File: src/rtl/spi_tx_queue_pkg.sv
// Shared SPI definitions: entry/status layouts and transmit FSM encodings.
// Also used by the SPI output driver, so encodings must stay stable.
package spi_tx_queue_pkg;

  localparam int unsigned ENTRY_W  = 10;
  localparam int unsigned STATUS_W = 32;
  localparam int unsigned COUNT_W  = 5;

  typedef enum logic [2:0] {
    ST_IDLE      = 3'd0,
    ST_ISSUE     = 3'd1,
    ST_WAIT_LOW  = 3'd2,
    ST_WAIT_HIGH = 3'd3,
    ST_GAP       = 3'd4
  } tx_state_e;

  // One queued SPI entry as written by the CPU.
  typedef struct packed {
    logic       pwr_on;
    logic       dc;
    logic [7:0] data;
  } tx_entry_t;

  // CPU-visible status word; field order fixes the bit positions.
  typedef struct packed {
    logic [21:0]        rsvd;
    logic               err;
    logic               ovf;
    logic               idle;
    logic               empty;
    logic               full;
    logic [COUNT_W-1:0] count;
  } status_t;

endpackage

File: src/rtl/spi_tx_queue_if.sv
// CPU write/status port and SPI driver handshake for the transmit queue.
interface spi_tx_queue_if;
  import spi_tx_queue_pkg::*;

  logic                wr;
  logic [ENTRY_W-1:0]  wdata;
  logic                rd;
  logic [STATUS_W-1:0] status;
  logic                spi_start;
  logic [ENTRY_W-1:0]  spi_din;
  logic                spi_cs_n;

  modport master (
    output wr, wdata, rd, spi_cs_n,
    input  status, spi_start, spi_din
  );

  modport slave (
    input  wr, wdata, rd, spi_cs_n,
    output status, spi_start, spi_din
  );

endinterface

File: src/rtl/spi_tx_queue_fifo_sync.sv
// Synchronous FIFO with registered pointers/occupancy and a combinational head.
// A push into a full FIFO is accepted only when a pop happens the same cycle.
module spi_tx_queue_fifo_sync #(
  parameter int unsigned DEPTH = 16,
  parameter int unsigned WIDTH = 10
) (
  input  logic                     clk,
  input  logic                     reset_,
  input  logic                     push_i,
  input  logic [WIDTH-1:0]         wdata_i,
  input  logic                     pop_i,
  output logic [WIDTH-1:0]         head_c_o,
  output logic [$clog2(DEPTH):0]   count_o
);

  localparam int unsigned AW = $clog2(DEPTH);
  localparam int unsigned CW = AW + 1;

  logic [WIDTH-1:0] mem_q [DEPTH];
  logic [AW-1:0]    wr_ptr_q, wr_ptr_d;
  logic [AW-1:0]    rd_ptr_q, rd_ptr_d;
  logic [CW-1:0]    cnt_q, cnt_d;
  logic             full, empty, push_ok, pop_ok;

  always_comb begin
    full     = (cnt_q == CW'(DEPTH));
    empty    = (cnt_q == '0);
    pop_ok   = pop_i && !empty;
    push_ok  = push_i && (!full || pop_ok);
    wr_ptr_d = wr_ptr_q;
    rd_ptr_d = rd_ptr_q;
    cnt_d    = cnt_q;
    // DEPTH is a power of two, so natural pointer overflow is the modulo wrap
    if (push_ok) wr_ptr_d = wr_ptr_q + AW'(1);
    if (pop_ok)  rd_ptr_d = rd_ptr_q + AW'(1);
    case ({push_ok, pop_ok})
      2'b10:   cnt_d = cnt_q + CW'(1);
      2'b01:   cnt_d = cnt_q - CW'(1);
      default: cnt_d = cnt_q;
    endcase
  end

  always_ff @(posedge clk or negedge reset_) begin
    if (!reset_) begin
      wr_ptr_q <= '0;
      rd_ptr_q <= '0;
      cnt_q    <= '0;
    end else begin
      wr_ptr_q <= wr_ptr_d;
      rd_ptr_q <= rd_ptr_d;
      cnt_q    <= cnt_d;
    end
  end

  // Storage needs no reset: occupancy alone decides what is valid.
  always_ff @(posedge clk) begin
    if (push_ok) mem_q[wr_ptr_q] <= wdata_i;
  end

  assign head_c_o = mem_q[rd_ptr_q];
  assign count_o  = cnt_q;

endmodule

File: src/rtl/spi_tx_queue.sv
// CPU-to-SPI transmit queue: buffers entries and hands them one at a time to the
// SPI output driver, tracking the driver's chip-select to pace transfers.
module spi_tx_queue
  import spi_tx_queue_pkg::*;
#(
  parameter int unsigned DEPTH       = 16,
  parameter int unsigned LOW_TIMEOUT = 8
) (
  input  logic           clk,
  input  logic           reset_,
  spi_tx_queue_if.slave  bus
);

  localparam int unsigned CW = $clog2(DEPTH) + 1;
  localparam int unsigned TW = $clog2(LOW_TIMEOUT + 1);

  tx_state_e         state_q, state_d;
  logic [TW-1:0]     tmo_q, tmo_d;
  tx_entry_t         din_q, din_d;
  logic              ovf_q, ovf_d;
  logic              err_q, err_d;
  logic              pop, timeout, drop, full, empty;
  logic [ENTRY_W-1:0] head_raw;
  tx_entry_t         head;
  logic [CW-1:0]     fifo_count;
  status_t           st;

  spi_tx_queue_fifo_sync #(
    .DEPTH (DEPTH),
    .WIDTH (ENTRY_W)
  ) u_fifo (
    .clk      (clk),
    .reset_   (reset_),
    .push_i   (bus.wr),
    .wdata_i  (bus.wdata),
    .pop_i    (pop),
    .head_c_o (head_raw),
    .count_o  (fifo_count)
  );

  assign head  = tx_entry_t'(head_raw);
  assign full  = (fifo_count == CW'(DEPTH));
  assign empty = (fifo_count == '0);

  // Transmit sequencer: next state, pop request and timeout bookkeeping.
  always_comb begin
    state_d = state_q;
    tmo_d   = tmo_q;
    din_d   = din_q;
    pop     = 1'b0;
    timeout = 1'b0;
    case (state_q)
      ST_IDLE: begin
        if (!empty) begin
          pop     = 1'b1;
          din_d   = head;
          state_d = ST_ISSUE;
        end
      end
      ST_ISSUE: begin
        tmo_d   = '0;
        // Power-on commands never assert chip-select, so skip the cs_n handshake
        state_d = din_q.pwr_on ? ST_GAP : ST_WAIT_LOW;
      end
      ST_WAIT_LOW: begin
        if (!bus.spi_cs_n) begin
          tmo_d   = '0;
          state_d = ST_WAIT_HIGH;
        end else if (tmo_q == TW'(LOW_TIMEOUT - 1)) begin
          timeout = 1'b1;
          tmo_d   = '0;
          state_d = ST_IDLE;
        end else begin
          tmo_d = tmo_q + TW'(1);
        end
      end
      ST_WAIT_HIGH: begin
        if (bus.spi_cs_n) state_d = ST_GAP;
      end
      ST_GAP: begin
        state_d = ST_IDLE;
      end
      default: begin
        state_d = ST_IDLE;
      end
    endcase
  end

  // Sticky flags: a new event in the same cycle as a status read survives it.
  always_comb begin
    drop  = bus.wr && full && !pop;
    ovf_d = drop    | (ovf_q & ~bus.rd);
    err_d = timeout | (err_q & ~bus.rd);
  end

  always_ff @(posedge clk or negedge reset_) begin
    if (!reset_) begin
      state_q <= ST_IDLE;
      tmo_q   <= '0;
      din_q   <= '0;
      ovf_q   <= 1'b0;
      err_q   <= 1'b0;
    end else begin
      state_q <= state_d;
      tmo_q   <= tmo_d;
      din_q   <= din_d;
      ovf_q   <= ovf_d;
      err_q   <= err_d;
    end
  end

  always_comb begin
    st       = '0;
    st.err   = err_q;
    st.ovf   = ovf_q;
    st.idle  = (state_q == ST_IDLE) && empty;
    st.empty = empty;
    st.full  = full;
    st.count = COUNT_W'(fifo_count);
  end

  assign bus.status    = st;
  assign bus.spi_start = (state_q == ST_ISSUE);
  assign bus.spi_din   = din_q;

endmodule

File: src/flat_wrapper.sv
// flat-port wrapper written by rule: the top's interface ports become plain ports
module spi_tx_queue_flat import spi_tx_queue_pkg::*;
#(
  parameter int unsigned DEPTH       = 16,
  parameter int unsigned LOW_TIMEOUT = 8
)
  (clk, reset_, bus_wr, bus_wdata, bus_rd, bus_spi_cs_n, bus_status, bus_spi_start, bus_spi_din);
  spi_tx_queue_if bus_i ();
  input  logic clk;
  input  logic reset_;
  input wire logic [$bits(bus_i.wr)-1:0] bus_wr;
  input wire logic [$bits(bus_i.wdata)-1:0] bus_wdata;
  input wire logic [$bits(bus_i.rd)-1:0] bus_rd;
  input wire logic [$bits(bus_i.spi_cs_n)-1:0] bus_spi_cs_n;
  output wire logic [$bits(bus_i.status)-1:0] bus_status;
  output wire logic [$bits(bus_i.spi_start)-1:0] bus_spi_start;
  output wire logic [$bits(bus_i.spi_din)-1:0] bus_spi_din;
  assign bus_i.wr = bus_wr;
  assign bus_i.wdata = bus_wdata;
  assign bus_i.rd = bus_rd;
  assign bus_i.spi_cs_n = bus_spi_cs_n;
  assign bus_status = bus_i.status;
  assign bus_spi_start = bus_i.spi_start;
  assign bus_spi_din = bus_i.spi_din;
  spi_tx_queue #(.DEPTH(DEPTH), .LOW_TIMEOUT(LOW_TIMEOUT)) u_core (.clk(clk), .reset_(reset_), .bus(bus_i));
endmodule
File: config.mk
export PLATFORM = ihp-sg13g2
export DESIGN_NAME = spi_tx_queue_flat
export DESIGN_NICKNAME = d
export VERILOG_FILES = /design/src/rtl/spi_tx_queue_pkg.sv /design/src/rtl/spi_tx_queue_if.sv /design/src/rtl/spi_tx_queue_fifo_sync.sv /design/src/rtl/spi_tx_queue.sv /design/src/flat_wrapper.sv
export SDC_FILE = /design/constraint.sdc
export NUM_CORES = 1
export LEC_CHECK = 0
export BUFFER_PORTS_ARGS = -buffer_cell sg13g2_buf_2
export CELL_PAD_IN_SITES_DETAIL_PLACEMENT = 1
export CELL_PAD_IN_SITES_GLOBAL_PLACEMENT = 1
export CORE_UTILIZATION = 56
export CTS_CLUSTER_SIZE = 6
export DETAILED_ROUTE_END_ITERATION = 16
export PLACE_DENSITY = 0.89
export SETUP_SLACK_MARGIN = 0.4
export SYNTH_ARGS = -nofsm -noshare
export SYNTH_HDL_FRONTEND = slang
export SYNTH_SLANG_ARGS = --single-unit
export TNS_END_PERCENT = 30
File: constraint.sdc
create_clock -name clk -period 3.88 [get_ports clk]
set_input_delay 0.388 -clock clk [delete_from_list [all_inputs] [get_ports clk]]
set_output_delay 0.388 -clock clk [all_outputs]
set_load 0.02 [all_outputs]
=== Word level (Yosys, flattened, before mapping) ===
Memories as Yosys holds them, arrays and structs flattened. A register that Yosys moved wholly into a read port is not among the register bits.
Cells that the tools add are included.

* Register bits: 22
* Memory bits (writable): 160
* Bits of input ports: 15
* Word-level logic and storage cells: 62
* Memories: 1

* Add/sub/neg operators: 5
* Eq/ne operators: 10
* Mux-type cells: 17
* Bitwise gates (word level): 6
* Reductions and logical operators: 16

{| class="wikitable"
|+ Memories
! memory !! words !! width !! rd ports !! clocked after Yosys merged registers in !! wr ports !! line !! text
|-
| u_core.u_fifo.mem_q || 16 || 10 || 1 || 1 || 1 || spi_tx_queue_fifo_sync.sv:19 || <nowiki>logic [WIDTH-1:0] mem_q [DEPTH];</nowiki>
|}

{| class="wikitable"
|+ Operator list
! cell !! number
|-
| 2-to-1 mux 3 bit || 5
|-
| adder 4 x 1 -> 4 bit (second input constant) || 3
|-
| case mux 3 bit (4 select lines) || 1
|-
| case mux 5 bit (2 select lines) || 1
|-
| 2-to-1 mux 4 bit || 2
|-
| case mux 4 bit (2 select lines) || 1
|-
| 2-to-1 mux 1 bit || 7
|-
| equality test 3 x 2 -> 1 bit (second input constant) || 2
|-
| adder 5 x 1 -> 5 bit (second input constant) || 1
|-
| equality test 5 bit (second input constant) || 1
|-
| logical AND 1 bit || 5
|-
| zero test 5 bit || 1
|-
| subtractor 5 x 1 -> 5 bit (second input constant) || 1
|-
| equality test 4 x 3 -> 1 bit (second input constant) || 1
|-
| zero test 1 bit || 4
|-
| inequality test 2 bit (second input constant) || 2
|-
| nonzero test 2 bit || 2
|-
| equality test 3 x 1 -> 1 bit (second input constant) || 1
|-
| zero test 3 bit || 1
|-
| inequality test 3 x 2 -> 1 bit (second input constant) || 1
|-
| AND reduction 3 bit || 1
|-
| AND 1 bit || 2
|-
| equality test 2 x 1 -> 1 bit (second input constant) || 1
|-
| equality test 2 bit (second input constant) || 1
|-
| 4 further kinds || 6
|}

=== Depth between registers and ports, before layout ===
Gate-level depths: netlist (run 1).

* Depth in word-level cells: 8
* Depth in mapped cells: 8

=== Modules after synthesis ===
Synthesis (run 1) repeated with hierarchy kept, for this count alone.

* Cells, all modules: 684
* Area, all modules: 16829.9 µm²

{| class="wikitable"
|+ Modules (own cells, without submodules)
! module !! instances !! cells an instance !! area each (µm²)
|-
| spi_tx_queue_fifo_sync || 1 || 574 || 15006.5
|-
| spi_tx_queue || 1 || 110 || 1823.4
|}

=== Worst setup path after synthesis (run 1) ===
Ideal clock, no wire load.

* Path kind: register to register
* From: register u_core.state_q[0]
* To: memory u_core.u_fifo.mem_q[7][1]
* Data arrival time: 1.202 ns
* Data required time: 3.757 ns
* Path slack: 2.554 ns
* Cell stages (with the launch flop): 9
* Clock period less this slack: 1.326 ns
* Path through: dfrbpq_1 > buf_8 > or3_2 > buf_4 > nand3_1 > nand2b_1 > nor3_1 > buf_8 > mux2_2

* Word-level cells in the longest chain between the ends: 7

{| class="wikitable"
|+ Ends and longest elaborated chain
! element !! line !! text
|-
| from (decl) || spi_tx_queue.sv:17 || <nowiki>tx_state_e state_q, state_d;</nowiki>
|-
| from (signal assigned) || spi_tx_queue.sv:104 || <nowiki>state_q <= state_d;</nowiki>
|-
| zero test 3 bit || spi_tx_queue.sv:52 || <nowiki>case (state_q)</nowiki>
|-
| 2-to-1 mux 1 bit || spi_tx_queue.sv:52 ||
|-
| logical AND 1 bit || spi_tx_queue_fifo_sync.sv:28 || <nowiki>pop_ok = pop_i && !empty;</nowiki>
|-
| logical OR 1 bit || spi_tx_queue_fifo_sync.sv:29 || <nowiki>push_ok = push_i && (!full || pop_ok);</nowiki>
|-
| logical AND 1 bit || spi_tx_queue_fifo_sync.sv:29 ||
|-
| 2-to-1 mux 1 bit || spi_tx_queue_fifo_sync.sv:57 || <nowiki>if (push_ok) mem_q[wr_ptr_q] <= wdata_i;</nowiki>
|-
| 2-to-1 mux 1 bit (not written as such) || spi_tx_queue_fifo_sync.sv:57 ||
|-
| to (decl) || spi_tx_queue_fifo_sync.sv:19 ||
|}

Every way passes these cells.

=== Worst setup path after layout (run 1) ===
* From: register u_core.state_q[0]
* To: memory u_core.u_fifo.mem_q[5][1]

Same word-level chain as after synthesis.

==> summary.txt, run 1 <==
Worst Path Required: 4.13 ns
Worst Skew: 0.0124 ns
crit path cell chain: buf_1, nor3_2, nor3_2, nor3_1, nand2_1, buf_1, mux2_1
row cnt: 45
register bit count reported by yosys: 192
ratio of cells with drive above 1 in the final layout: 0.119
Min-Delay Path Class: primary input to flop
Worst-Skew Late Latency: 0.38 ns
Metal3 WL: 13100 um
crit start category: flop
max layer used: Metal5
Resized Gates After CTS: 0
Core Box Area: 29200 sq um
most common cell after layout, fill and taps aside: dfrbpq_1
area leader, netlist: dfrbpq_1
chip height: 207 um
Die Wd: 207 um
via count: 5528
initial antenna violation count: 0
clk slew on worst S/H paths: 0.03 ns
Post-Syn Area: 16600 sq um
Final #Nets: 866
DR iter-0 viols: 308
Routed Antenna Nets: 0
first-pass GRT wire length: 48400 um
dpl ws: 1.96 ns
top cell type's share of synthesized area: 0.566
Gate power share: 0.259
P_sw: 1.89 mW
IR drop worst, VDD: 5490 uV
post-synthesis cell count: 616
RD Place Congestion: 0.464
total of max-cap violations: 0
TritonCTS clock tree: built
synth unique cells: 33
DRT Pass-1 Iters: 4
Leakage: 688 nW
failing checks: fanout limit
hold_buf cts: 0
top cells by area, synth: dfrbpq_1 57%, mux2_1 18%, mux4_1 11%
routed wl Metal4: 963 um
commonest cells after routing, fill and taps aside: 192 x dfrbpq_1, 161 x mux2_1, 160 x tiehi
die area: 43000 sq um
Slowest-stage cell, CP: nand2_1
vias in the first global route: 6024
routed len/inst: 38.3 um
max-fanout violation count: 1
Routed WL: 32500 um
worst setup margin: 1.94 ns
total congestion overflow: 0
Vias/cell: 6.51
gr usage total: 0.102
Int Power: 6.47 mW
Power Density: 438 nW/um^2
fmax: 516 MHz
setup tns final: 0 ns
Initial Util: 0.568
Final period util: 0.500
Clock power frac: 0.218
Synth-to-Final Area Change: 14.9%
hpwl dp: 21600 um
post-CTS setup buffer count: 0
RSZ-0062 raised after global routing: false
CTS root buf: buf_8
worst-path maximum fanout: 8
r2r setup slk: 1.94 ns
Bufs on Longest Clock Path: 3
Critical Path AT: 2.19 ns
crit end category: flop
Slew Viols, Final: 0
kind of critical path: flop to flop
Sw Share: 0.226
Residual DRC: 0
Hold Vio Cnt, Final: 0
H-tree depth: 5
outcome: finished, violations left
CTS Buf Count: 49
relative slew slack: 0.789
Syn Area/Cell: 27.0 sq um
I/O pin count: 58
# port buffers: 35
number of diodes: 0
Top FF cell, synth: dfrbpq_1
slew of the pin with the lowest slew margin: 0.530 ns
Metal2 WL: 18400 um
final setup fails: 0
pin count of the biggest net entering global routing: 17
Seq pwr share: 0.523
Tmin final: 1.94 ns
Yosys warning count: 1
CTS sink cnt: 192
CP peak stage delay: 0.36 ns
Tapcells: 0
sequential element share of the synthesized area: 0.566
==> power by group through the flow <==
stage	Combinational, mW	Clock [mW]	Sequential, mW
after floorplan	1.81	0	4.19
after detailed placement	2.09	0	4.37
after global placement	2.03	0	4.31
after global routing	2.29	1.92	4.45
after CTS	2.16	1.83	4.38
final	2.16	1.82	4.38
==> registers in the layout, summed over array words and instances, names as in the netlist <==
signal                  cells
u_core.err_q                1
u_core.tmo_q                4
u_core.u_fifo.count_o       5
u_core.u_fifo.rd_ptr_q      4
u_core.bus.spi_din         10
u_core.ovf_q                1
u_core.u_fifo.mem_q       160
u_core.u_fifo.wr_ptr_q      4
u_core.state_q              3
==> Yosys cell counts (2+ instances only) <==
cell type        n
dfrbpq_1       192
mux2_1         161
mux4_1          50
buf_1           39
buf_4           21
nor2_1          15
nand2_1         14
buf_8           12
o21ai_1         11
mux2_2          10
dlygate4sd2_1    9
buf_2            8
nor2b_1          8
xnor2_1          8
inv_1            7
nand3_1          7
nor3_1           5
a21o_1           4
a22oi_1          4
nand2b_1         4
nor4_1           4
xor2_1           4
a21oi_1          3
and2_1           3
nor3_2           3
nand4_1          2
or3_2            2
==> cell type report <==
type	count	area [sq um]
inverters	7	38.1
multi-input cells	326	6080
clock buffers	49	1500
repair buffers	93	738
tie cells	182	1320
flip-flops and latches	192	9410
fillers	1575	10100
==> cells by family after synthesis <==
| group | synth area share |
|---|---|
| other | 0.000874 |
| AO/OA/AOI/OAI | 0.0142 |
| flip-flops | 0.566 |
| XOR/XNOR | 0.0105 |
| multiplexers | 0.302 |
| buffers and inverters | 0.0669 |
| AND/OR/NAND/NOR | 0.0390 |
==> routing by layer <==
metal / vias up / track usage
Metal1: 2688 / -
Metal2: 2705 / 0.276
Metal3: 133 / 0.146
Metal4: 2 / 0.00124
Metal5: - / 0
==> final timing paths <==
| check | from | end | depth (start not counted) |
|---|---|---|---|
| hold reg to reg | u_core.tmo_q[3]$_DFFE_PN0P_ | u_core.tmo_q[3]$_DFFE_PN0P_ | 1 |
| setup reg to reg | u_core.state_q[0]$_DFFE_PN0P_ | u_core.u_fifo.mem_q[5][1]$_DFFE_PP_ | 7 |
| setup / recovery | u_core.state_q[0]$_DFFE_PN0P_ | u_core.u_fifo.mem_q[5][1]$_DFFE_PP_ | 7 |
| max in group asynchronous | reset_ | u_core.u_fifo.rd_ptr_q[2]$_DFFE_PN0P_ | 3 |
| hold / removal | bus_rd | u_core.ovf_q$_DFF_PN0_ | 3 |
| min in group asynchronous | reset_ | u_core.u_fifo.wr_ptr_q[3]$_DFFE_PN0P_ | 1 |
==> metrics by stage <==
| stage | std cells | power, mW | hold slack [ns] | instance area (sq um) | util |
|---|---|---|---|---|---|
| 2_1_floorplan | 796 | 6.00 | 0.257 | 17900 | - |
| 6_report | 849 | 8.37 | 0.221 | 19100 | 0.653 |
| 5_1_grt | 849 | 8.65 | 0.186 | 19100 | 0.653 |
| 3_5_place_dp | 800 | 6.46 | 0.275 | 17600 | 0.602 |
| 3_3_place_gp | 800 | 6.34 | 0.268 | 17600 | 0.602 |
| 4_1_cts | 849 | 8.37 | 0.196 | 19100 | 0.653 |
==> worst max-delay path, delay by kind of cell, from the launching register on <==
family	cells	cell delay (ns)
AND/OR/NAND/NOR	4	0.96
buffers and inverters	2	0.48
multiplexers	1	0.20
flip-flops	1	0.17
Power figures use the tool's default switching activity.
==> run 2, diff against run 1 <==
--- a/config.mk
+++ b/config.mk
@@ -8,10 +8,10 @@
 export BUFFER_PORTS_ARGS = -buffer_cell sg13g2_buf_2
 export CELL_PAD_IN_SITES_DETAIL_PLACEMENT = 1
 export CELL_PAD_IN_SITES_GLOBAL_PLACEMENT = 1
-export CORE_UTILIZATION = 56
+export CORE_UTILIZATION = 52
 export CTS_CLUSTER_SIZE = 6
 export DETAILED_ROUTE_END_ITERATION = 16
-export PLACE_DENSITY = 0.89
+export PLACE_DENSITY = 0.84
 export SETUP_SLACK_MARGIN = 0.4
 export SYNTH_ARGS = -nofsm -noshare
 export SYNTH_HDL_FRONTEND = slang
==> constraint.sdc (replaced) <==
create_clock -name clk -period 1.95 [get_ports clk]
set_input_delay 0.195 -clock clk [delete_from_list [all_inputs] [get_ports clk]]
set_output_delay 0.195 -clock clk [all_outputs]
set_load 0.02 [all_outputs]
==> summary.txt, run 2 (synthesis results as in run 1) <==
routed len/inst: 32.8 um (-14%)
failing checks: fanout limit
first-pass GRT wire length: 44300 um (-8.6%)
I/O pin count: 58 (unchanged)
crit end category: flop
fmax: 650 MHz (+26%)
Vias/cell: 6.14 (-5.7%)
H-tree depth: 5 (unchanged)
worst-path maximum fanout: 7 (-1)
Slew Viols, Final: 0 (unchanged)
Critical Path AT: 1.79 ns (-0.40 ns)
slew of the pin with the lowest slew margin: 0.358 ns (-0.172 ns)
Critical Path Source: u_core.u_fifo.count_o[1]$_DFFE_PN0P_
gr usage total: 0.0855 (-0.0168)
r2r setup slk: 0.41 ns (-1.53 ns)
max-fanout violation count: 1 (unchanged)
Reg2Reg Launch Point: u_core.u_fifo.count_o[1]$_DFFE_PN0P_
CTS sink cnt: 192 (unchanged)
hold path endpoint: u_core.state_q[2]$_DFFE_PN0P_
Slowest-stage cell, CP: dfrbpq_1
Worst Path Required: 2.21 ns (-1.92 ns)
most common cell after layout, fill and taps aside: dfrbpq_1
Power Density: 855 nW/um^2 (+95%)
hpwl dp: 21400 um (-1.2%)
commonest cells after routing, fill and taps aside: 192 x dfrbpq_1, 161 x mux2_1, 160 x tiehi
Worst-Skew Late Latency: 0.38 ns (about the same)
reg2reg end: u_core.u_fifo.mem_q[15][3]$_DFFE_PP_
hold path cells: 3 (unchanged)
RD Place Congestion: 0.454 (-2.1%)
die area: 45700 sq um (+6.4%)
DRT Pass-1 Iters: 4 (unchanged)
clk slew on worst S/H paths: 0.03 ns (about the same)
CP peak stage delay: 0.24 ns (-0.12 ns)
Tapcells: 0 (unchanged)
Final #Nets: 894 (+3.2%)
outcome: finished, violations left
total congestion overflow: 0 (unchanged)
Worst Skew: 0.00799 ns (-0.00443 ns)
crit path cell chain: nor4_2, nand3_1, nand2b_1, buf_1, or3_2, buf_2, mux2_1
Bufs on Longest Clock Path: 3 (unchanged)
CTS root buf: buf_8
setup tns final: 0 ns (unchanged)
TritonCTS clock tree: built
pin count of the biggest net entering global routing: 17 (unchanged)
RSZ-0062 raised after global routing: true
Leakage: 786 nW (+14%)
hold wc startpoint: bus_spi_cs_n
vias in the first global route: 5987 (-0.61%)
Hold Vio Cnt, Final: 0 (unchanged)
# port buffers: 35 (unchanged)
most flop-heavy register: u_core.u_fifo.mem_q
number of diodes: 0 (unchanged)
initial antenna violation count: 0 (unchanged)
kind of critical path: flop to flop
Routed Antenna Nets: 0 (unchanged)
Die Wd: 214 um (+3.1%)
Design Power: 16.6 mW (+98%)
Min-Delay Path Class: primary input to flop
via count: 5382 (-2.6%)
crit start category: flop
Core Box Area: 31000 sq um (+5.9%)
final setup fails: 0 (unchanged)
Final period util: 0.789 (+0.289)
row cnt: 46 (+2.2%)
Tmin final: 1.54 ns (-0.400 ns)
ratio of cells with drive above 1 in the final layout: 0.144 (+0.0247)
CTS Buf Count: 49 (unchanged)
Routed WL: 28800 um (-11%)
IR drop worst, VDD: 7020 uV (+28%)
total of max-cap violations: 0 (unchanged)
Reg2Reg Depth: 7 (unchanged)
Residual DRC: 0 (unchanged)
Initial Util: 0.537 (-0.0318)
DR iter-0 viols: 222 (-28%)
max FFs per register: 160 (unchanged)
Synth-to-Final Area Change: 16.8%
relative slew slack: 0.857 (+0.0686)
chip height: 214 um (+3.1%)
## run 2: critical path: cells and delay by family (launching register included)
family,cells,cell delay [ns]
flip-flops,1,0.24
AND/OR/NAND/NOR,4,0.71
multiplexers,1,0.18
buffers and inverters,2,0.29
## run 2: area by class of cell
class | count | area, sq um
sequential | 192 | 9410
fill | 1682 | 11600
tie | 182 | 1320
clock buffer | 49 | 1500
inverter | 7 | 38.1
multi-input combinational | 326 | 6120
timing repair buffer | 121 | 1020
## run 2: routing by layer
metal	share of wire	vias up	wire [um]	GRT usage
Metal3	0.43	62	12500	0.132
Metal5	0.00097	-	28	0
Metal1	-	2736	-	-
Metal2	0.55	2582	16000	0.217
Metal4	0.011	2	312	0.00222
## run 2: metrics by stage
stage	worst slack, ns	cells	util	hold slack (ns)	cell area, sq um
after floorplan	0.624	796	-	0.257	17900
after global placement	0.305	819	0.573	0.267	17700
after detailed placement	0.191	819	0.573	0.278	17700
after CTS	0.220	872	0.624	0.00179	19300
after global routing	0.345	877	0.627	0.00699	19400
final	0.412	877	0.627	0.0308	19400
## run 2: how the worst max path moves through the flow
stage | endpoint | cells past startpoint
after CTS | u_core.u_fifo.mem_q[7][2]$_DFFE_PP_ | 6
after global placement | u_core.u_fifo.mem_q[7][1]$_DFFE_PP_ | 6
after detailed placement | u_core.u_fifo.mem_q[8][5]$_DFFE_PP_ | 7
after global routing | u_core.u_fifo.mem_q[15][3]$_DFFE_PP_ | 7
final | u_core.u_fifo.mem_q[15][3]$_DFFE_PP_ | 7
after floorplan | u_core.u_fifo.mem_q[7][1]$_DFFE_PP_ | 8
## run 2: where the power goes
part	switching, mW	internal, mW
sequential	0.774	7.84
combinational	1.70	2.65
clock	1.20	2.43
## run 2: timing repair
action                                  4_1_cts  5_1_grt
cloned                                        0        0
setup buffers                                 3        4
gates resized for setup                       7       14
pin swaps                                     3        7
endpoints found under the setup margin      123      152
hold endpoints to repair                      2        1
hold buffers                                  1        1
